Note: the PDK is modified. The flow below ran on ASAP7 with modified .lib files, in which the cells' delays, pin capacitances and power were randomly rescaled. The results are therefore not those of the original ASAP7. The other PDK files (.lef, .gds, wire RC) are unchanged.

**config.mk**
```make
export PLATFORM = asap7
export DESIGN_NAME = mem_transfer_sequencer
export DESIGN_NICKNAME = d
export VERILOG_FILES = /design/src/rtl/mem_transfer_sequencer.sv
export SDC_FILE = /design/constraint.sdc
export NUM_CORES = 1
export LEC_CHECK = 0
export BUFFER_PORTS_ARGS = -buffer_cell BUFx4_ASAP7_75t_R
export CORE_MARGIN = 1
export CORE_UTILIZATION = 56
export CORNER = TC
export CTS_CLUSTER_DIAMETER = 8
export CTS_CLUSTER_SIZE = 30
export DETAILED_ROUTE_END_ITERATION = 10
export PLACE_DENSITY_LB_ADDON = 0.25
export SYNTH_ARGS = -nofsm -noshare
export SYNTH_HDL_FRONTEND = slang
export SYNTH_SLANG_ARGS = --single-unit
export TC_NLDM_LIB_FILES = /design/modified/asap7sc7p5t_AO_RVT_TT_nldm_211120.lib /design/modified/asap7sc7p5t_INVBUF_RVT_TT_nldm_220122.lib /design/modified/asap7sc7p5t_OA_RVT_TT_nldm_211120.lib /design/modified/asap7sc7p5t_SIMPLE_RVT_TT_nldm_211120.lib /design/modified/asap7sc7p5t_SEQ_RVT_TT_nldm_220123.lib
```
**constraint.sdc**
```tcl
# times in ps, capacitances in fF
create_clock -name Clock -period 550 [get_ports Clock]
set_input_delay 55 -clock Clock [delete_from_list [all_inputs] [get_ports Clock]]
set_output_delay 55 -clock Clock [all_outputs]
set_load 10 [all_outputs]
```
**src/rtl/mem_transfer_sequencer.sv**
```systemverilog
// Multi-byte load/store sequencer between a DATA_WIDTH register word and byte-wide memory.
// Programmable size, auto-incrementing address, selectable endianness and sign/zero extension.
module mem_transfer_sequencer #(
  parameter int unsigned DATA_WIDTH    = 32,
  parameter int unsigned ADDR_WIDTH    = 16,
  parameter bit          LITTLE_ENDIAN = 1'b1,
  localparam int unsigned NUM_BYTES    = DATA_WIDTH / 8,
  localparam int unsigned SZ_W         = $clog2(NUM_BYTES)
) (
  input  logic                  Clock,
  input  logic                  Reset,
  input  logic                  Start,
  input  logic                  Op,
  input  logic [SZ_W-1:0]       Size,
  input  logic                  SignExt,
  input  logic [ADDR_WIDTH-1:0] BaseAddr,
  input  logic [DATA_WIDTH-1:0] StoreData,
  output logic                  Busy,
  output logic                  Done,
  output logic [DATA_WIDTH-1:0] LoadData,
  output logic [ADDR_WIDTH-1:0] Mem_Address,
  output logic [7:0]            Mem_Data,
  output logic                  Mem_WR,
  output logic                  Mem_CS,
  input  logic [7:0]            MemOut
);

  typedef enum logic [1:0] {S_IDLE, S_XFER, S_DONE} state_t;

  state_t                state_q, state_d;
  logic [SZ_W-1:0]       cnt_q, cnt_d, cnt_nx;
  logic                  op_q, op_d;
  logic [SZ_W-1:0]       size_q, size_d;
  logic                  sext_q, sext_d;
  logic [ADDR_WIDTH-1:0] base_q, base_d;
  logic [DATA_WIDTH-1:0] sdata_q, sdata_d;
  logic [DATA_WIDTH-1:0] asm_q, asm_d;
  logic [DATA_WIDTH-1:0] load_d;
  logic                  busy_d, done_d, cs_d, wr_d;
  logic [ADDR_WIDTH-1:0] addr_d;
  logic [7:0]            wdata_d;

  // Word byte touched on a given beat; big-endian walks down from the top byte of the transfer
  function automatic logic [SZ_W-1:0] byte_idx(input logic [SZ_W-1:0] c, input logic [SZ_W-1:0] sz);
    return LITTLE_ENDIAN ? c : SZ_W'(sz - c);
  endfunction

  function automatic logic [7:0] sel_byte(input logic [DATA_WIDTH-1:0] d, input logic [SZ_W-1:0] idx);
    logic [7:0] r;
    r = 8'h00;
    for (int i = 0; i < NUM_BYTES; i++)
      if (SZ_W'(i) == idx) r = d[i*8 +: 8];
    return r;
  endfunction

  function automatic logic [DATA_WIDTH-1:0] put_byte(input logic [DATA_WIDTH-1:0] d,
                                                     input logic [SZ_W-1:0] idx, input logic [7:0] b);
    logic [DATA_WIDTH-1:0] r;
    r = d;
    for (int i = 0; i < NUM_BYTES; i++)
      if (SZ_W'(i) == idx) r[i*8 +: 8] = b;
    return r;
  endfunction

  // Bytes above the transfer size are filled from bit 7 of the top byte, or zeroed
  function automatic logic [DATA_WIDTH-1:0] extend(input logic [DATA_WIDTH-1:0] a,
                                                   input logic [SZ_W-1:0] sz, input logic se);
    logic [DATA_WIDTH-1:0] r;
    logic                  fill;
    r    = a;
    fill = 1'b0;
    for (int i = 0; i < NUM_BYTES; i++)
      if (SZ_W'(i) == sz) fill = se & a[i*8 + 7];
    for (int i = 0; i < NUM_BYTES; i++)
      if (SZ_W'(i) > sz) r[i*8 +: 8] = {8{fill}};
    return r;
  endfunction

  // Next state, operand latches and next values of the registered memory/handshake outputs
  always_comb begin
    state_d = state_q;
    cnt_d   = cnt_q;
    op_d    = op_q;
    size_d  = size_q;
    sext_d  = sext_q;
    base_d  = base_q;
    sdata_d = sdata_q;
    asm_d   = asm_q;
    load_d  = LoadData;
    busy_d  = 1'b0;
    done_d  = 1'b0;
    cs_d    = 1'b1;
    wr_d    = 1'b0;
    addr_d  = '0;
    wdata_d = 8'h00;
    cnt_nx  = cnt_q + SZ_W'(1);
    case (state_q)
      S_IDLE: begin
        if (Start) begin
          op_d    = Op;
          size_d  = Size;
          sext_d  = SignExt;
          base_d  = BaseAddr;
          sdata_d = StoreData;
          cnt_d   = '0;
          asm_d   = '0;
          state_d = S_XFER;
          busy_d  = 1'b1;
          cs_d    = 1'b0;
          wr_d    = Op;
          addr_d  = BaseAddr;
          if (Op) wdata_d = sel_byte(StoreData, byte_idx(SZ_W'(0), Size));
        end
      end
      S_XFER: begin
        if (!op_q) asm_d = put_byte(asm_q, byte_idx(cnt_q, size_q), MemOut);
        cnt_d = cnt_nx;
        if (cnt_q == size_q) begin
          state_d = S_DONE;
          done_d  = 1'b1;
          if (!op_q) load_d = extend(asm_d, size_q, sext_q);
        end else begin
          busy_d = 1'b1;
          cs_d   = 1'b0;
          wr_d   = op_q;
          addr_d = base_q + ADDR_WIDTH'(cnt_nx);
          if (op_q) wdata_d = sel_byte(sdata_q, byte_idx(cnt_nx, size_q));
        end
      end
      S_DONE:  state_d = S_IDLE;
      default: state_d = S_IDLE;
    endcase
  end

  always_ff @(posedge Clock or negedge Reset) begin
    if (!Reset) begin
      state_q     <= S_IDLE;
      cnt_q       <= '0;
      op_q        <= 1'b0;
      size_q      <= '0;
      sext_q      <= 1'b0;
      base_q      <= '0;
      sdata_q     <= '0;
      asm_q       <= '0;
      LoadData    <= '0;
      Busy        <= 1'b0;
      Done        <= 1'b0;
      Mem_CS      <= 1'b1;
      Mem_WR      <= 1'b0;
      Mem_Address <= '0;
      Mem_Data    <= 8'h00;
    end else begin
      state_q     <= state_d;
      cnt_q       <= cnt_d;
      op_q        <= op_d;
      size_q      <= size_d;
      sext_q      <= sext_d;
      base_q      <= base_d;
      sdata_q     <= sdata_d;
      asm_q       <= asm_d;
      LoadData    <= load_d;
      Busy        <= busy_d;
      Done        <= done_d;
      Mem_CS      <= cs_d;
      Mem_WR      <= wr_d;
      Mem_Address <= addr_d;
      Mem_Data    <= wdata_d;
    end
  end

endmodule

```
**asap7_excerpts/config.mk**
```make
# From asap7/config.mk (excerpt)
# The design's config.mk overrides what is set with ?=.
export DONT_USE_CELLS          = *x1p*_ASAP7* *xp*_ASAP7*
export DONT_USE_CELLS          += SDF* ICG*
export IO_PLACER_H             ?= M4
export IO_PLACER_V             ?= M5
export PLACE_DENSITY ?= 0.60
export MIN_ROUTING_LAYER       ?= M2
export MIN_CLK_ROUTING_LAYER   ?= M4
export MAX_ROUTING_LAYER       ?= M7
```
**asap7_excerpts/tech.lef**
```lef
# From asap7/lef/asap7_tech_1x_201209.lef (excerpt)
LAYER M2
  TYPE ROUTING ;
  DIRECTION HORIZONTAL ;
  WIDTH 0.018 ;
  PITCH 0.045 0.036 ;
END M2
LAYER M3
  TYPE ROUTING ;
  DIRECTION VERTICAL ;
  PITCH 0.036 ;
  WIDTH 0.018 ;
END M3
LAYER M4
  TYPE ROUTING ;
  DIRECTION HORIZONTAL ;
  PITCH 0.048 ;
  WIDTH 0.024 ;
END M4
LAYER M5
  TYPE ROUTING ;
  DIRECTION VERTICAL ;
  PITCH 0.048 ;
  WIDTH 0.024 ;
END M5
LAYER M6
  TYPE ROUTING ;
  DIRECTION HORIZONTAL ;
  PITCH 0.064 ;
  WIDTH 0.032 ;
END M6
LAYER M7
  TYPE ROUTING ;
  DIRECTION VERTICAL ;
  PITCH 0.064 ;
  WIDTH 0.032 ;
  TYPE ROUTING ;
  DIRECTION VERTICAL ;
END M7
# From asap7/lef/asap7sc7p5t_28_R_1x_220121a.lef (excerpt)
SITE asap7sc7p5t
  CLASS CORE ;
  SIZE 0.054 BY 0.270 ;
END asap7sc7p5t
```
**asap7_excerpts/setRC.tcl**
```tcl
# From asap7/setRC.tcl (excerpt)
# Resistance in kohm and capacitance in fF, per um of wire. Final timing uses extracted values instead.
set_layer_rc -layer M2 -resistance 4.62311E-02 -capacitance 1.84542E-01
set_layer_rc -layer M3 -resistance 3.63251E-02 -capacitance 1.53955E-01
set_layer_rc -layer M4 -resistance 2.03083E-02 -capacitance 1.89434E-01
set_layer_rc -layer M5 -resistance 1.93005E-02 -capacitance 1.71593E-01
set_layer_rc -layer M6 -resistance 1.18619E-02 -capacitance 1.76146E-01
set_layer_rc -layer M7 -resistance 1.25311E-02 -capacitance 1.47030E-01
set_wire_rc -signal -resistance 3.23151E-02 -capacitance 1.73323E-01
set_wire_rc -clock -resistance 5.13971E-02 -capacitance 1.44549E-01
```
**asap7_excerpts/modified/cells.lib**
```liberty
/* modified .lib: these are not the original PDK's values */
/* Excerpt of the modified library that the flow read. Cells: for some kinds of gate, the type with
   the most total area after synthesis of run 1. It also covers part of the worst setup path after
   synthesis of run 1. Some of that path's arcs have their delay table, with only the index points
   near the path's slews and loads. Of an arc's conditions, only those that set its delay on the
   path are kept. Further tables are examples, with their first few index points only. Units and
   nominal conditions, the same in each file, are given once. Everything else is left out. */
/* /design/modified/asap7sc7p5t_AO_RVT_TT_nldm_211120.lib (modified) */
library (asap7sc7p5t_AO_RVT_TT_nldm_211120) {
  delay_model : table_lookup;
  capacitive_load_unit (1,ff);
  leakage_power_unit : "1pW";
  time_unit : "1ps";
  voltage_unit : "1V";
  nom_voltage : 0.7;
  lu_table_template (delay_template_7x7_x1) {
    variable_1 : input_net_transition;
    variable_2 : total_output_net_capacitance;
  }
  power_lut_template (power_template_7x7_x1) {
    variable_1 : input_transition_time;
    variable_2 : total_output_net_capacitance;
  }
  cell (AO21x1_ASAP7_75t_R) {
    area : 0.08748;
    leakage_power () {
      value : 77.6531;
    }
    pin (Y) {
      direction : output;
      function : "(A1 * A2) + (B)";
      internal_power () {
        related_pin : "B";
        when : "(!A1 * !A2)";
        rise_power (power_template_7x7_x1) {
          index_1 ("5, 10");
          index_2 ("0.72, 1.44");
          values ( \
            "0.110168, 0.114587", \
            "0.105634, 0.109803" \
          );
        }
      }
    }
    pin (A1) {
      direction : input;
      capacitance : 0.511543;
    }
    pin (A2) {
      direction : input;
      capacitance : 0.524418;
    }
    pin (B) {
      direction : input;
      capacitance : 0.525078;
    }
  }
  cell (AO32x1_ASAP7_75t_R) {
    area : 0.11664;
    pin (Y) {
      direction : output;
      function : "(A1 * A2 * A3) + (B1 * B2)";
      timing () {
        related_pin : "A2";
        timing_sense : positive_unate;
        timing_type : combinational;
        when : "(A1 * A3 * B1 * !B2)";
        cell_fall (delay_template_7x7_x1) {
          index_1 ("10, 20, 40");
          index_2 ("0.72, 1.44");
          values ( \
            "28.6797, 32.0191", \
            "31.2101, 34.563", \
            "36.1663, 39.5276" \
          );
        }
      }
    }
    pin (A1) {
      direction : input;
      capacitance : 0.462207;
    }
    pin (A2) {
      direction : input;
      capacitance : 0.383522;
    }
    pin (A3) {
      direction : input;
      capacitance : 0.428101;
    }
    pin (B1) {
      direction : input;
      capacitance : 0.407607;
    }
    pin (B2) {
      direction : input;
      capacitance : 0.369042;
    }
  }
}
/* /design/modified/asap7sc7p5t_INVBUF_RVT_TT_nldm_220122.lib (modified) */
library (asap7sc7p5t_INVBUF_RVT_TT_nldm_211120) {
  lu_table_template (delay_template_7x7_x1) {
    variable_1 : input_net_transition;
    variable_2 : total_output_net_capacitance;
  }
  power_lut_template (power_template_7x7_x1) {
    variable_1 : input_transition_time;
    variable_2 : total_output_net_capacitance;
  }
  cell (BUFx2_ASAP7_75t_R) {
    area : 0.0729;
    leakage_power () {
      value : 79.1271;
    }
    pin (Y) {
      direction : output;
      function : "A";
      internal_power () {
        related_pin : "A";
        rise_power (power_template_7x7_x1) {
          index_1 ("5, 10");
          index_2 ("1.44, 2.88, 5.76");
          values ( \
            "0.179007, 0.187567, 0.195297", \
            "0.175252, 0.183102, 0.191856" \
          );
        }
      }
    }
    pin (A) {
      direction : input;
      capacitance : 0.496879;
    }
  }
  cell (BUFx3_ASAP7_75t_R) {
    area : 0.08748;
    pin (Y) {
      direction : output;
      function : "A";
      timing () {
        related_pin : "A";
        timing_sense : positive_unate;
        timing_type : combinational;
        cell_fall (delay_template_7x7_x1) {
          index_1 ("10, 20, 40");
          index_2 ("1.44, 2.88");
          values ( \
            "19.7995, 22.2117", \
            "23.7843, 26.1753", \
            "30.4869, 33.0022" \
          );
        }
      }
    }
    pin (A) {
      direction : input;
      capacitance : 0.585519;
    }
  }
  cell (INVx1_ASAP7_75t_R) {
    area : 0.04374;
    leakage_power () {
      value : 47.5777;
    }
    pin (Y) {
      direction : output;
      function : "!A";
      timing () {
        related_pin : "A";
        timing_sense : negative_unate;
        timing_type : combinational;
        cell_rise (delay_template_7x7_x1) {
          index_1 ("5, 10");
          index_2 ("0.72, 1.44, 2.88");
          values ( \
            "6.07829, 8.6603, 13.7064", \
            "7.65544, 10.222, 15.2354" \
          );
        }
      }
    }
    pin (A) {
      direction : input;
      capacitance : 0.675722;
    }
  }
}
/* /design/modified/asap7sc7p5t_OA_RVT_TT_nldm_211120.lib (modified) */
library (asap7sc7p5t_OA_RVT_TT_nldm_211120) {
  lu_table_template (delay_template_7x7_x1) {
    variable_1 : input_net_transition;
    variable_2 : total_output_net_capacitance;
  }
  cell (OA211x2_ASAP7_75t_R) {
    area : 0.11664;
    leakage_power () {
      value : 123.588;
    }
    pin (Y) {
      direction : output;
      function : "(A1 * B * C) + (A2 * B * C)";
      timing () {
        related_pin : "A1";
        timing_sense : positive_unate;
        timing_type : combinational;
        cell_rise (delay_template_7x7_x1) {
          index_1 ("5, 10");
          index_2 ("1.44, 2.88");
          values ( \
            "30.7381, 35.6299", \
            "32.3844, 37.2823" \
          );
        }
      }
    }
    pin (A1) {
      direction : input;
      capacitance : 0.47833;
    }
    pin (A2) {
      direction : input;
      capacitance : 0.50657;
    }
    pin (B) {
      direction : input;
      capacitance : 0.385936;
    }
    pin (C) {
      direction : input;
      capacitance : 0.396365;
    }
  }
}
/* /design/modified/asap7sc7p5t_SIMPLE_RVT_TT_nldm_211120.lib (modified) */
library (asap7sc7p5t_SIMPLE_RVT_TT_nldm_211120) {
  lu_table_template (delay_template_7x7_x1) {
    variable_1 : input_net_transition;
    variable_2 : total_output_net_capacitance;
  }
  cell (AND2x2_ASAP7_75t_R) {
    area : 0.08748;
    leakage_power () {
      value : 107.846;
    }
    pin (Y) {
      direction : output;
      function : "(A * B)";
      timing () {
        related_pin : "A";
        timing_sense : positive_unate;
        timing_type : combinational;
        cell_rise (delay_template_7x7_x1) {
          index_1 ("5, 10");
          index_2 ("1.44, 2.88, 5.76");
          values ( \
            "26.8816, 31.8385, 40.4508", \
            "28.5572, 33.4992, 42.1446" \
          );
        }
      }
    }
    pin (A) {
      direction : input;
      capacitance : 0.608991;
    }
    pin (B) {
      direction : input;
      capacitance : 0.663166;
    }
  }
  cell (NAND2x1_ASAP7_75t_R) {
    area : 0.08748;
    leakage_power () {
      value : 45.6178;
    }
    pin (Y) {
      direction : output;
      function : "(!A) + (!B)";
      timing () {
        related_pin : "A";
        timing_sense : negative_unate;
        timing_type : combinational;
        cell_rise (delay_template_7x7_x1) {
          index_1 ("5, 10");
          index_2 ("0.72, 1.44, 2.88");
          values ( \
            "9.02808, 11.6069, 16.6368", \
            "10.5205, 13.184, 18.1971" \
          );
        }
      }
    }
    pin (A) {
      direction : input;
      capacitance : 0.901067;
    }
    pin (B) {
      direction : input;
      capacitance : 0.901201;
    }
  }
  cell (NOR2x1_ASAP7_75t_R) {
    area : 0.08748;
    leakage_power () {
      value : 41.852;
    }
    pin (Y) {
      direction : output;
      function : "(!A * !B)";
      timing () {
        related_pin : "A";
        timing_sense : negative_unate;
        timing_type : combinational;
        cell_rise (delay_template_7x7_x1) {
          index_1 ("5, 10");
          index_2 ("0.72, 1.44, 2.88");
          values ( \
            "9.8759, 12.8614, 18.7428", \
            "11.4759, 14.4849, 20.3969" \
          );
        }
      }
    }
    pin (A) {
      direction : input;
      capacitance : 0.86117;
    }
    pin (B) {
      direction : input;
      capacitance : 0.874775;
    }
  }
  cell (OR2x2_ASAP7_75t_R) {
    area : 0.08748;
    pin (Y) {
      direction : output;
      function : "(A) + (B)";
      timing () {
        related_pin : "B";
        timing_sense : positive_unate;
        timing_type : combinational;
        cell_fall (delay_template_7x7_x1) {
          index_1 ("10, 20, 40, 80");
          index_2 ("1.44, 2.88");
          values ( \
            "39.5219, 45.1369", \
            "44.8076, 50.4236", \
            "54.5564, 60.2567", \
            "68.3142, 74.269" \
          );
        }
      }
    }
    pin (A) {
      direction : input;
      capacitance : 0.461112;
    }
    pin (B) {
      direction : input;
      capacitance : 0.473895;
    }
  }
  cell (OR4x1_ASAP7_75t_R) {
    area : 0.10206;
    leakage_power () {
      value : 61.2906;
    }
    pin (Y) {
      direction : output;
      function : "(A) + (B) + (C) + (D)";
      timing () {
        related_pin : "C";
        timing_sense : positive_unate;
        timing_type : combinational;
        cell_fall (delay_template_7x7_x1) {
          index_1 ("20, 40");
          index_2 ("0.72, 1.44, 2.88");
          values ( \
            "64.0317, 70.7325, 81.5383", \
            "70.3593, 77.0387, 87.8269" \
          );
        }
      }
    }
    pin (A) {
      direction : input;
      capacitance : 0.542519;
    }
    pin (B) {
      direction : input;
      capacitance : 0.502188;
    }
    pin (C) {
      direction : input;
      capacitance : 0.498477;
    }
    pin (D) {
      direction : input;
      capacitance : 0.516181;
    }
  }
  cell (TIEHIx1_ASAP7_75t_R) {
    area : 0.04374;
    leakage_power () {
      value : 0.824223;
    }
    pin (H) {
      direction : output;
      function : "1";
    }
  }
  cell (XNOR2x2_ASAP7_75t_R) {
    area : 0.16038;
    leakage_power () {
      value : 120.634;
    }
    pin (Y) {
      direction : output;
      function : "(A * B) + (!A * !B)";
      timing () {
        related_pin : "A";
        timing_sense : positive_unate;
        timing_type : combinational;
        when : "B";
        cell_rise (delay_template_7x7_x1) {
          index_1 ("5, 10");
          index_2 ("1.44, 2.88");
          values ( \
            "20.3331, 23.7646", \
            "21.4052, 24.8363" \
          );
        }
      }
    }
    pin (A) {
      direction : input;
      capacitance : 1.00183;
    }
    pin (B) {
      direction : input;
      capacitance : 0.968558;
    }
  }
}
/* /design/modified/asap7sc7p5t_SEQ_RVT_TT_nldm_220123.lib (modified) */
library (asap7sc7p5t_SEQ_RVT_TT_nldm_220123) {
  lu_table_template (delay_template_7x7) {
    variable_1 : input_net_transition;
    variable_2 : total_output_net_capacitance;
  }
  power_lut_template (passive_power_template_7x1) {
    variable_1 : input_transition_time;
  }
  cell (DFFASRHQNx1_ASAP7_75t_R) {
    area : 0.37908;
    leakage_power () {
      value : 265.471;
    }
    pin (QN) {
      direction : output;
      function : "IQN";
      timing () {
        related_pin : "CLK";
        timing_sense : non_unate;
        timing_type : rising_edge;
        cell_fall (delay_template_7x7) {
          index_1 ("5, 10");
          index_2 ("2.88, 5.76");
          values ( \
            "67.8883, 81.4518", \
            "69.6349, 83.1982" \
          );
        }
      }
    }
    pin (CLK) {
      direction : input;
      capacitance : 0.402722;
      internal_power () {
        when : "(!D * !RESETN * !SETN * !QN)";
        rise_power (passive_power_template_7x1) {
          index_1 ("5, 10");
          values ( \
            "0.315077, 0.311647" \
          );
        }
      }
    }
    pin (D) {
      direction : input;
      capacitance : 0.488661;
    }
    pin (RESETN) {
      direction : input;
      capacitance : 0.643617;
    }
    pin (SETN) {
      direction : input;
      capacitance : 0.939122;
    }
    ff (IQN,IQNN) {
      clear : "!SETN";
      clocked_on : "CLK";
      next_state : "!D";
      preset : "!RESETN";
    }
  }
}
```
(results with the modified .lib)
The excerpt's cells in the synthesized netlist of run 1 --
Cells by type:
- DFFASRHQNx1 | count 148, area 56.104 sq um
- AO21x1 | count 87, area 7.611 sq um
- BUFx2 | count 84, area 6.124 sq um
- NOR2x1 | count 65, area 5.686 sq um
- INVx1 | count 118, area 5.161 sq um
- AO32x1 | count 34, area 3.966 sq um
- OA211x2 | count 27, area 3.149 sq um
- NAND2x1 | count 25, area 2.187 sq um
- OR4x1 | count 15, area 1.531 sq um
- OR2x2 | count 14, area 1.225 sq um
- XNOR2x2 | count 7, area 1.123 sq um
- AND2x2 | count 8, area 0.700 sq um
- BUFx3 | count 1, area 0.087 sq um
- TIEHIx1 | count 1, area 0.044 sq um
- types not in the excerpt (17) | count 126, area 16.198 sq um
- all cells | count 760, area 110.895 sq um

Worst setup path after synthesis of run 1, arc by arc --
Ideal clock, no wire load.
Launch: path kind register -> register, clock arrival at the launching flip-flop 0.0 ps
Arc by arc:
- DFFASRHQNx1 | pins CLK->QN, transitions rise->fall, input slew 0.0 ps, fanout 7, load 4.34 fF, arc delay 73.0 ps, output arrival 73.0 ps
- OR4x1 | pins B->Y, transitions fall->fall, input slew 47.9 ps, fanout 4, load 2.15 fF, arc delay 83.6 ps, output arrival 156.7 ps
- OR2x2 | pins B->Y, transitions fall->fall, input slew 39.9 ps, fanout 4, load 2.55 fF, arc delay 58.9 ps, output arrival 215.6 ps
- OR4x1 | pins C->Y, transitions fall->fall, input slew 25.6 ps, fanout 3, load 2.01 fF, arc delay 76.8 ps, output arrival 292.3 ps
- OR3x1 | pins C->Y, transitions fall->fall, input slew 38.2 ps, fanout 1, load 0.38 fF, arc delay 53.8 ps, output arrival 346.1 ps
- AO32x1 | pins A2->Y, transitions fall->fall, input slew 16.9 ps, fanout 1, load 0.59 fF, arc delay 29.8 ps, output arrival 375.9 ps
- BUFx3 | pins A->Y, transitions fall->fall, input slew 11.0 ps, fanout 1, load 0.49 fF, arc delay 18.6 ps, output arrival 394.5 ps
At the end point: arrival 394.5 ps, data required time 542.1 ps, setup slack 147.6 ps

(results with the modified .lib)
==> results of run 1 <==
[registers in the layout, indices dropped and copies added (netlist names)]
| name | count |
|---|---|
| Busy | 1 |
| sdata_q | 32 |
| Mem_CS | 1 |
| state_q | 2 |
| asm_q | 32 |
| Mem_Data | 8 |
| op_q | 1 |
| Done | 1 |
| sext_q | 1 |
| Mem_Address | 16 |
| LoadData | 32 |
| Mem_WR | 1 |
| cnt_q | 2 |
| size_q | 2 |
| base_q | 16 |
[final cells by class]
type / instances / area, µm²
clock buffers: 26 / 4.59
flip-flops and latches: 148 / 56.1
multi-input cells: 407 / 43.2
inverters: 118 / 5.16
clock inverters: 6 / 0.408
repair buffers: 193 / 18.0
tie cells: 148 / 6.47
well taps: 102 / 2.97
fillers: 971 / 56.4
[layout by cell type, fill, tap and decap left out, types with 11 or more instances in the layout]
cell type    count
DFFASRHQNx1    148
TIEHIx1        148
BUFx4          123
INVx1          118
AO21x1          87
NOR2x1          65
BUFx2           61
AO32x1          34
OA21x2          28
OA211x2         27
NAND2x1         25
BUFx10          18
AOI22x1         16
OR4x1           15
OAI22x1         15
OR2x2           14
AO22x1          13
OAI21x1         12
BUFx3           11
[synth_stat cells, types with 5 or more instances]
library cell / instances / area share [%]
OR3x1: 6 / 0.47
OA211x2: 27 / 2.8
AO21x1: 87 / 6.9
AOI22x1: 16 / 2.1
AO221x1: 7 / 0.92
DFFASRHQNx1: 148 / 51
NAND2x1: 25 / 2.0
OAI21x1: 12 / 1.3
AOI21x1: 8 / 0.84
AO32x1: 34 / 3.6
BUFx2: 84 / 5.5
OA21x2: 28 / 2.6
AO31x2: 6 / 1.3
INVx1: 118 / 4.7
NOR2x1: 65 / 5.1
AND3x1: 5 / 0.39
AO22x1: 13 / 1.5
OR4x1: 15 / 1.4
AND2x2: 8 / 0.63
OAI22x1: 15 / 2.0
XNOR2x2: 7 / 1.0
OR2x2: 14 / 1.1
[where the power goes]
| group | internal, W | total (W) | switching, W | leakage (nW) |
|---|---|---|---|---|
| logic | 0.000465 | 0.00104 | 0.000572 | 39.2 |
| registers | 0.000595 | 0.000714 | 0.000119 | 22.5 |
| clock network | 0.000175 | 0.000285 | 0.000110 | 4.23 |
| total | 0.00124 | 0.00204 | 0.000802 | 66.0 |
[repair_timing]
item                                   4_1_cts  5_1_grt
gates resized for setup                      0        0
endpoints found under the hold margin      113        4
hold buffers                                53        4
[cells by family (layout without fill, tap and decap cells)]
| kind of cell | Yosys count | count (layout) | synth area share [%] |
|---|---|---|---|
| compound gates | 255 | 255 | 26.1 |
| other cells | 1 | 148 | 0.0394 |
| flops | 148 | 148 | 50.6 |
| buf+inv | 204 | 343 | 10.4 |
| xor+xnor | 8 | 8 | 1.16 |
| simple gates | 144 | 144 | 11.7 |
[metal layers]
layer	vias to the layer above	part of all wire, %	wire length [µm]
M4	79	12	262
M6	0	0	0
M1	2953	-	-
M2	4370	33	734
M3	602	52	1160
M5	0	2.9	65
M7	-	0	0
[critical path: stages (launching register included)]
cell and delay (ps):
DFFASRHQNx1 130, XNOR2x2 54, AND4x1 37, NAND2x1 14, BUFx3 64, AOI21x1 61
AOI22x1 26
[worst max-delay path by stage]
stage | endpoint | cells after the start | slack (ps) | from
after floorplan | Mem_Address[15] | 6 | 148 | base_q[9]
after global placement | Mem_Address[10] | 6 | 137 | cnt_q[1]
after detailed placement | Mem_Address[10] | 6 | 132 | cnt_q[1]
after CTS | Mem_Address[10] | 6 | 128 | cnt_q[1]
after global routing | LoadData[10] | 6 | 112 | cnt_q[1]
final | LoadData[10] | 6 | 118 | cnt_q[1]
[per-stage QoR]
stage / cells / util (%) / power (W)
3_3_place_gp: 1059 / 66.1 / 0.00174
3_5_place_dp: 1059 / 66.1 / 0.00175
2_1_floorplan: 907 / - / 0.00160
4_1_cts: 1144 / 70.7 / 0.00204
6_report: 1148 / 70.8 / 0.00204
5_1_grt: 1148 / 70.8 / 0.00210
==> results by group, run 1 <==
Status
  • Outcome: finished clean

Critical path
  • CP required: 612 ps
  • Arr. time, crit path: 493 ps
  • Setup crit start kind: register
  • Crit Path Max Fanout: 34
  • Reg2reg setup slack: 118 ps
  • R2R Path End: LoadData[10]
  • Critical path type: register to register
  • CP Capture Type: register
  • Worst r2r src: cnt_q[1]
  • R2R cell count: 6

Timing
  • Setup skew after layout: 6.12 ps
  • Fmax achieved: 2320 MHz
  • Final Hold Fails: 0
  • RSZ-0062 raised after global routing: false
  • Final count of pins violating max slew: 0
  • Slew headroom: 16.0%
  • Fin crit period: 432 ps
  • Fin crit share: 78.5%
  • Post-Route Setup TNS: 0 ps
  • Worst setup margin: 118 ps
  • Worst-margin pin slew: 269 ps
  • Final Setup Violations: 0
  • Worst hold slack: 4.95 ps

GRT
  • M2 GRT Util: 24.4%
  • M3 GRT Util: 21.8%
  • GR Overflow Total: 0
  • GRT busiest layer: M2
  • Pin count of the biggest net entering global routing: 107
  • Vias in the first global route: 7207
  • Grt M4 use: 3.21%
  • First-pass GRT wire length: 3.59 mm
  • Gr usage total: 10.6%

Power and ir drop
  • Power per Cell Area: 14900 mW/mm²
  • VDD IR max: 3.77 mV
  • Leakage power: 66.0 nW

Floorplanning
  • Core Region: 193 µm²
  • Die area: 258 µm²
  • Die width: 16.1 µm
  • Die Ht: 16.1 µm
  • Row count: 51
  • Starting Density: 57.4%
  • Top Ports: 123

Flow run
  • Max-cap violations: 0

Yosys
  • Synth unique cells: 31
  • Most common flop cell mapped by yosys: DFFASRHQNx1
  • Mapped cell area: 111 µm²
  • Yosys warns: 1
  • Sequential share of the synthesized area: 50.6%
  • Flops & latches, synth: 148
  • Post-Syn Instances: 760
  • Ys async rst share: 100%
  • Syn avg cell area: 0.146 µm²

Placement
  • Worst slack, placed: 132 ps
  • Port bufs: 122
  • HPWL after DPL: 1.53 mm
  • RePlAce Congestion: 0.578
  • Post-DP Area: 128 µm²

Final layout
  • Share of layout cells above drive strength 1: 30.3%
  • Layout area overhead: 23.5%
  • Final nets: 1096
  • Antenna Cells: 0
  • Final Cell Area: 137 µm²

Clock tree
  • H-tree Lvls: 4
  • Setup Fix Bufs, Post-CTS: 0
  • Total clock sinks: 148
  • Clk buf depth: 2
  • Worst-path clk slew: 16 ps
  • CTS tree: built
  • Num CTS Buffers: 17
  • Worst skew pair latency: 89 ps
  • Clk root buf: BUFx4

Drt
  • Vias post-DR: 8004
  • Routed Antenna Nets: 0
  • Drt first-iter violations: 266
  • Pre-antenna DRT Iters: 4
  • Vias per cell: 6.97
  • WL final: 2.22 mm
  • WL/cell: 1.94 µm
  • DRC errors left: 0

Min path
  • WHS Endpoint: asm_q[0]
  • Hold Path Depth: 2
  • Hold WC Path Type: input pin to register
  • Hold Startpoint: MemOut[0]
(Power assumes the default switching activity.)
==> run 2: changes to the inputs <==
Settings changed: CORE_UTILIZATION 56 to 53.
Clock period 550 ps to 380 ps, I/O delays scaled along.
(results with the modified .lib)
==> run 2 against run 1 <==
Global-route usage is 0.087 points higher. Critical path depth is 1 lower. Sequential power is 41% higher. Sequential share of layout area is 1.6 points lower. Clock power is 33% higher.
==> results by group, run 2 (same netlist as run 1, synthesis figures left out) <==
Final layout
  • Final nets: 1172
  • Layout area overhead: 28.5%
  • Antenna Cells: 0
  • Final Non-Filler Cells: 1228
  • Share of layout cells above drive strength 1: 35.0%
  • Most frequent cells in the layout: DFFASRHQNx1, TIEHIx1, BUFx4, INVx1, BUFx2
  • Biggest regs: LoadData (32), asm_q (32), sdata_q (32)

Critical path
  • Critical path type: register to register
  • Critical path's largest stage delay: 78 ps
  • Worst r2r src: base_q[11]
  • Worst path bufs/invs: 0
  • Setup crit start kind: register
  • Slowest stage cell, crit path: OR4x1
  • CP cell instances: OR4x1 > OR2x2 > OR4x1 > OR3x1 > AO32x1
  • Arr. time, crit path: 445 ps
  • Most common cell type on the critical path: OR4x1
  • Worst setup path start: base_q[11]
  • CP Capture Type: register
  • CP required: 463 ps
  • Crit Path Max Fanout: 4
  • CP top delay family: simple AND/OR/NAND/NOR gates

GRT
  • Vias in the first global route: 7677
  • Gr usage total: 10.7%
  • GR Overflow Total: 0
  • First-pass GRT wire length: 3.72 mm
  • Pin count of the biggest net entering global routing: 60

Timing
  • Post-Route Setup TNS: 0 ps
  • Final count of pins violating max slew: 0
  • Worst hold slack: 4.63 ps
  • Worst-margin pin slew: 129 ps
  • Final Hold Fails: 0
  • Fmax achieved: 2760 MHz
  • Fin crit share: 95.3%
  • RSZ-0062 raised after global routing: false
  • Fin crit period: 362 ps
  • Slew headroom: 59.5%
  • Setup skew after layout: 8.11 ps
  • Final Setup Violations: 0

Clock tree
  • Clk root buf: BUFx4
  • H-tree Lvls: 4
  • Gates resized, CTS repair: 0
  • CTS tree: built
  • Total clock sinks: 148
  • Worst skew pair latency: 91 ps
  • Worst-path clk slew: 16 ps
  • Clk buf depth: 2
  • Num CTS Buffers: 17

Floorplanning
  • Die width: 16.5 µm
  • Row count: 53
  • Top Ports: 123
  • Core Region: 206 µm²
  • Die area: 271 µm²
  • Die Ht: 16.5 µm
  • Starting Density: 53.7%

Drt
  • Vias post-DR: 8283
  • Top sig layer: M5
  • Drt first-iter violations: 268
  • Vias per cell: 6.75
  • WL/cell: 1.87 µm
  • DRC errors left: 0
  • WL final: 2.29 mm
  • Routed M2 length: 766 µm
  • DR WL M3: 1.20 mm
  • Pre-antenna DRT Iters: 4
  • Routed Antenna Nets: 0
  • M4 WL post-DR: 252 µm

Status
  • Outcome: finished clean

Placement
  • Port bufs: 122
  • Dpl cells: 1083
  • RePlAce Congestion: 0.566
  • HPWL after DPL: 1.53 mm

Power and ir drop
  • Leakage power: 69.5 nW
  • VDD IR max: 5.63 mV
  • Power per Cell Area: 20800 mW/mm²
  • Tot Pwr: 0.00296 W

Min path
  • Hold WC Path Type: input pin to register
  • Hold Startpoint: MemOut[4]

Flow run
  • Max-cap violations: 0
## run 2: timing repair
action | 4_1_cts | 5_1_grt
hold buffers | 112 | 1
setup buffers | 0 | 0
hold endpoints to repair | 143 | 1
## run 2: worst reg2reg max path, stage by stage (launching register included)
cell and delay, ps:
DFFASRHQNx1 63, OR4x1 73, OR2x2 54, OR4x1 78
OR3x1 56, AO32x1 30
## run 2: final cells by class
| cell class | instances | area (µm²) |
|---|---|---|
| tie | 148 | 6.47 |
| timing repair buffer | 269 | 23.9 |
| inverter | 118 | 5.16 |
| multi-input combinational | 407 | 43.2 |
| clock buffer | 18 | 3.44 |
| sequential | 148 | 56.1 |
| clock inverter | 14 | 1.05 |
| tap | 106 | 3.09 |
| fill | 1015 | 63.9 |
## run 2: path summary, 6_finish.rpt
| check | end | slack, ps | depth (start not counted) |
|---|---|---|---|
| max | Mem_Address[15] | 18 | 5 |
| min reg2reg | LoadData[22] | 56 | 1 |
| max in group asynchronous | Mem_Address[11] | 258 | 5 |
| max reg2reg | Mem_Address[15] | 18 | 5 |
| min | asm_q[4] | 5 | 3 |
| min in group asynchronous | base_q[11] | 15 | 4 |
## run 2: through the flow
step           setup WS, ps  area (µm²)  util (%)
2_1_floorplan         -16.0         117         -
3_3_place_gp           28.4         130      62.9
3_5_place_dp           24.5         130      62.9
4_1_cts                20.7         142      69.0
5_1_grt                12.8         142      69.0
6_report               17.9         142      69.0
## run 2: power by group
part | switching (W) | internal (W)
Clock | 0.000174 | 0.000205
Combinational | 0.000865 | 0.000712
Sequential | 0.000145 | 0.000861
Total | 0.00118 | 0.00178
## run 2: per-layer routing
metal  GRT usage (%)  up-vias
M7                 0        -
M6                 0        0
M5              2.79        0
M4              3.24       86
M3              22.5      614
M2              23.8     4478
M1                 -     3105
==> run 3: changes to the inputs <==
Settings changed: CTS_CLUSTER_SIZE 30 to default, PLACE_DENSITY from default to 0.88, PLACE_DENSITY_LB_ADDON 0.25 to default, RECOVER_POWER from default to 100.
(results with the modified .lib)
==> run 3 against run 2 <==
Register-to-register slack got worse by 11 ps. Clock skew decreased by 1.1 ps. Flip-flop and latch count unchanged. Utilization decreased by 0.98 points. Final area decreased by 1.4%. Maximum frequency decreased by 3.0%. Routed wire length increased by 5.7%. Critical path type unchanged. Largest power group unchanged.
==> results by group, run 3 (same netlist as run 1, synthesis figures left out) <==
GRT
  • M3 GRT Util: 24.3%
  • GR Overflow Total: 0
  • GRT busiest layer: M3
  • M2 GRT Util: 23.0%
  • Pin count of the biggest net entering global routing: 70
  • Grt M4 use: 3.38%
  • First-pass GRT wire length: 3.84 mm
  • Gr usage total: 11.0%
  • Vias in the first global route: 7980

Critical path
  • Setup crit start kind: register
  • Arr. time, crit path: 454 ps
  • R2R cell count: 5
  • Crit Path Max Fanout: 5
  • CP required: 460 ps
  • CP Capture Type: register
  • Critical path type: register to register
  • Worst r2r src: base_q[10]
  • Worst setup path start: base_q[10]

Clock tree
  • Worst-path clk slew: 18 ps
  • H-tree Lvls: 4
  • Total clock sinks: 148
  • Num CTS Buffers: 17
  • Worst skew pair latency: 91 ps
  • CTS tree: built
  • Setup Fix Bufs, Post-CTS: 0
  • Clk root buf: BUFx4
  • Clk buf depth: 2

Final layout
  • Layout area overhead: 26.6%
  • Most frequent cells in the layout: BUFx2, DFFASRHQNx1, TIEHIx1, INVx1, AO21x1
  • Total of fill cells in the finished design: 944
  • Final nets: 1172
  • Commonest non-fill, non-tap cell in the layout: BUFx2
  • Antenna Cells: 0
  • Util after Layout: 68.1%
  • Share of layout cells above drive strength 1: 35.0%
  • Final Cell Area: 140 µm²
  • Biggest regs: LoadData (32), asm_q (32), sdata_q (32)

Drt
  • M4 WL post-DR: 324 µm
  • WL final: 2.42 mm
  • Drt first-iter violations: 233
  • Pre-antenna DRT Iters: 4
  • Routed M2 length: 717 µm
  • DRC errors left: 0
  • Routed Antenna Nets: 0
  • DR WL M3: 1.29 mm
  • WL/cell: 1.97 µm
  • Vias post-DR: 8461
  • Vias per cell: 6.89

Flow run
  • Max-cap violations: 0

Timing
  • Final Setup Violations: 0
  • Final count of pins violating max slew: 0
  • Worst hold slack: 5.70 ps
  • Setup skew after layout: 7.01 ps
  • RSZ-0062 raised after global routing: false
  • Fin crit share: 98.3%
  • Fin crit period: 374 ps
  • Fmax achieved: 2680 MHz
  • Worst-margin pin slew: 314 ps
  • Slew headroom: 1.97%
  • Final Hold Fails: 0

Floorplanning
  • Starting Density: 53.7%
  • Core Region: 206 µm²
  • Top Ports: 123
  • Row count: 53
  • Die Ht: 16.5 µm
  • Die area: 271 µm²
  • Die width: 16.5 µm

Min path
  • Hold WC Path Type: input pin to register
  • Hold Startpoint: MemOut[5]
  • Hold Path Depth: 3

Power and ir drop
  • Leakage power: 67.0 nW
  • Power per Cell Area: 20800 mW/mm²
  • Switching pwr: 0.00120 W
  • VDD IR max: 7.11 mV
  • Switch share: 40.9%
  • Sequential Power Share: 34.6%
  • Clock network power share: 13.3%
  • Combinational Power Share: 52.0%
  • P_int: 0.00173 W

Status
  • Outcome: finished clean

Placement
  • Post-DP Area: 130 µm²
  • Port bufs: 122
  • HPWL after DPL: 1.60 mm
  • RePlAce Congestion: 0.579
## run 3: worst paths after layout
path / endpoint / slack (ps)
worst min register to register: LoadData[22] / 56
worst max register to register: Mem_Address[15] / 6
worst max-delay path: Mem_Address[15] / 6
min in group asynchronous: LoadData[1] / 44
max in group asynchronous: state_q[0] / 136
worst min-delay path: asm_q[5] / 6
## run 3: critical path, stage by stage (launching register included)
cell and delay (ps):
DFFASRHQNx1 75, OR4x1 84, OR2x2 54, OR4x1 66, OR3x1 54, AO32x1 32
## run 3: repair_timing
item,in CTS,in global routing
hold endpoints to repair,147,5
hold buffers,109,2
setup endpoints to repair,0,1
gates resized for setup,0,0
## run 3: per-stage QoR
step | power [W] | cells | setup WS, ps | TNS (ps)
global route | 0.00301 | 1228 | 0.983 | 0
finish | 0.00292 | 1228 | 6.49 | 0
global placement | 0.00254 | 1085 | 17.1 | 0
detailed placement | 0.00257 | 1085 | 15.2 | 0
CTS | 0.00297 | 1226 | 8.73 | 0
floorplan | 0.00232 | 907 | -16.0 | -16.0
## run 3: power by group through the flow
stage	combinational, W	clock [W]	sequential, W
after floorplan	0.00133	0	0.000996
after global placement	0.00153	0	0.00102
after detailed placement	0.00155	0	0.00102
after CTS	0.00157	0.000390	0.00101
after global routing	0.00158	0.000405	0.00102
final	0.00152	0.000390	0.00101
## run 3: area by class of cell
class	instances	area, µm²	area share [%]
timing repair buffer	269	21.8	15.5
clock buffer	19	3.62	2.57
clock inverter	13	1.01	0.716
inverter	118	5.16	3.68
tap	106	3.09	2.20
multi-input combinational	407	43.2	30.8
tie	148	6.47	4.61
sequential	148	56.1	40.0
## run 3: per-layer routing
layer | vias to the layer above | part of all wire [%]
M3 | 678 | 53
M4 | 91 | 13
M1 | 3105 | -
M6 | 0 | 0
M7 | - | 0
M2 | 4585 | 30
M5 | 2 | 3.5
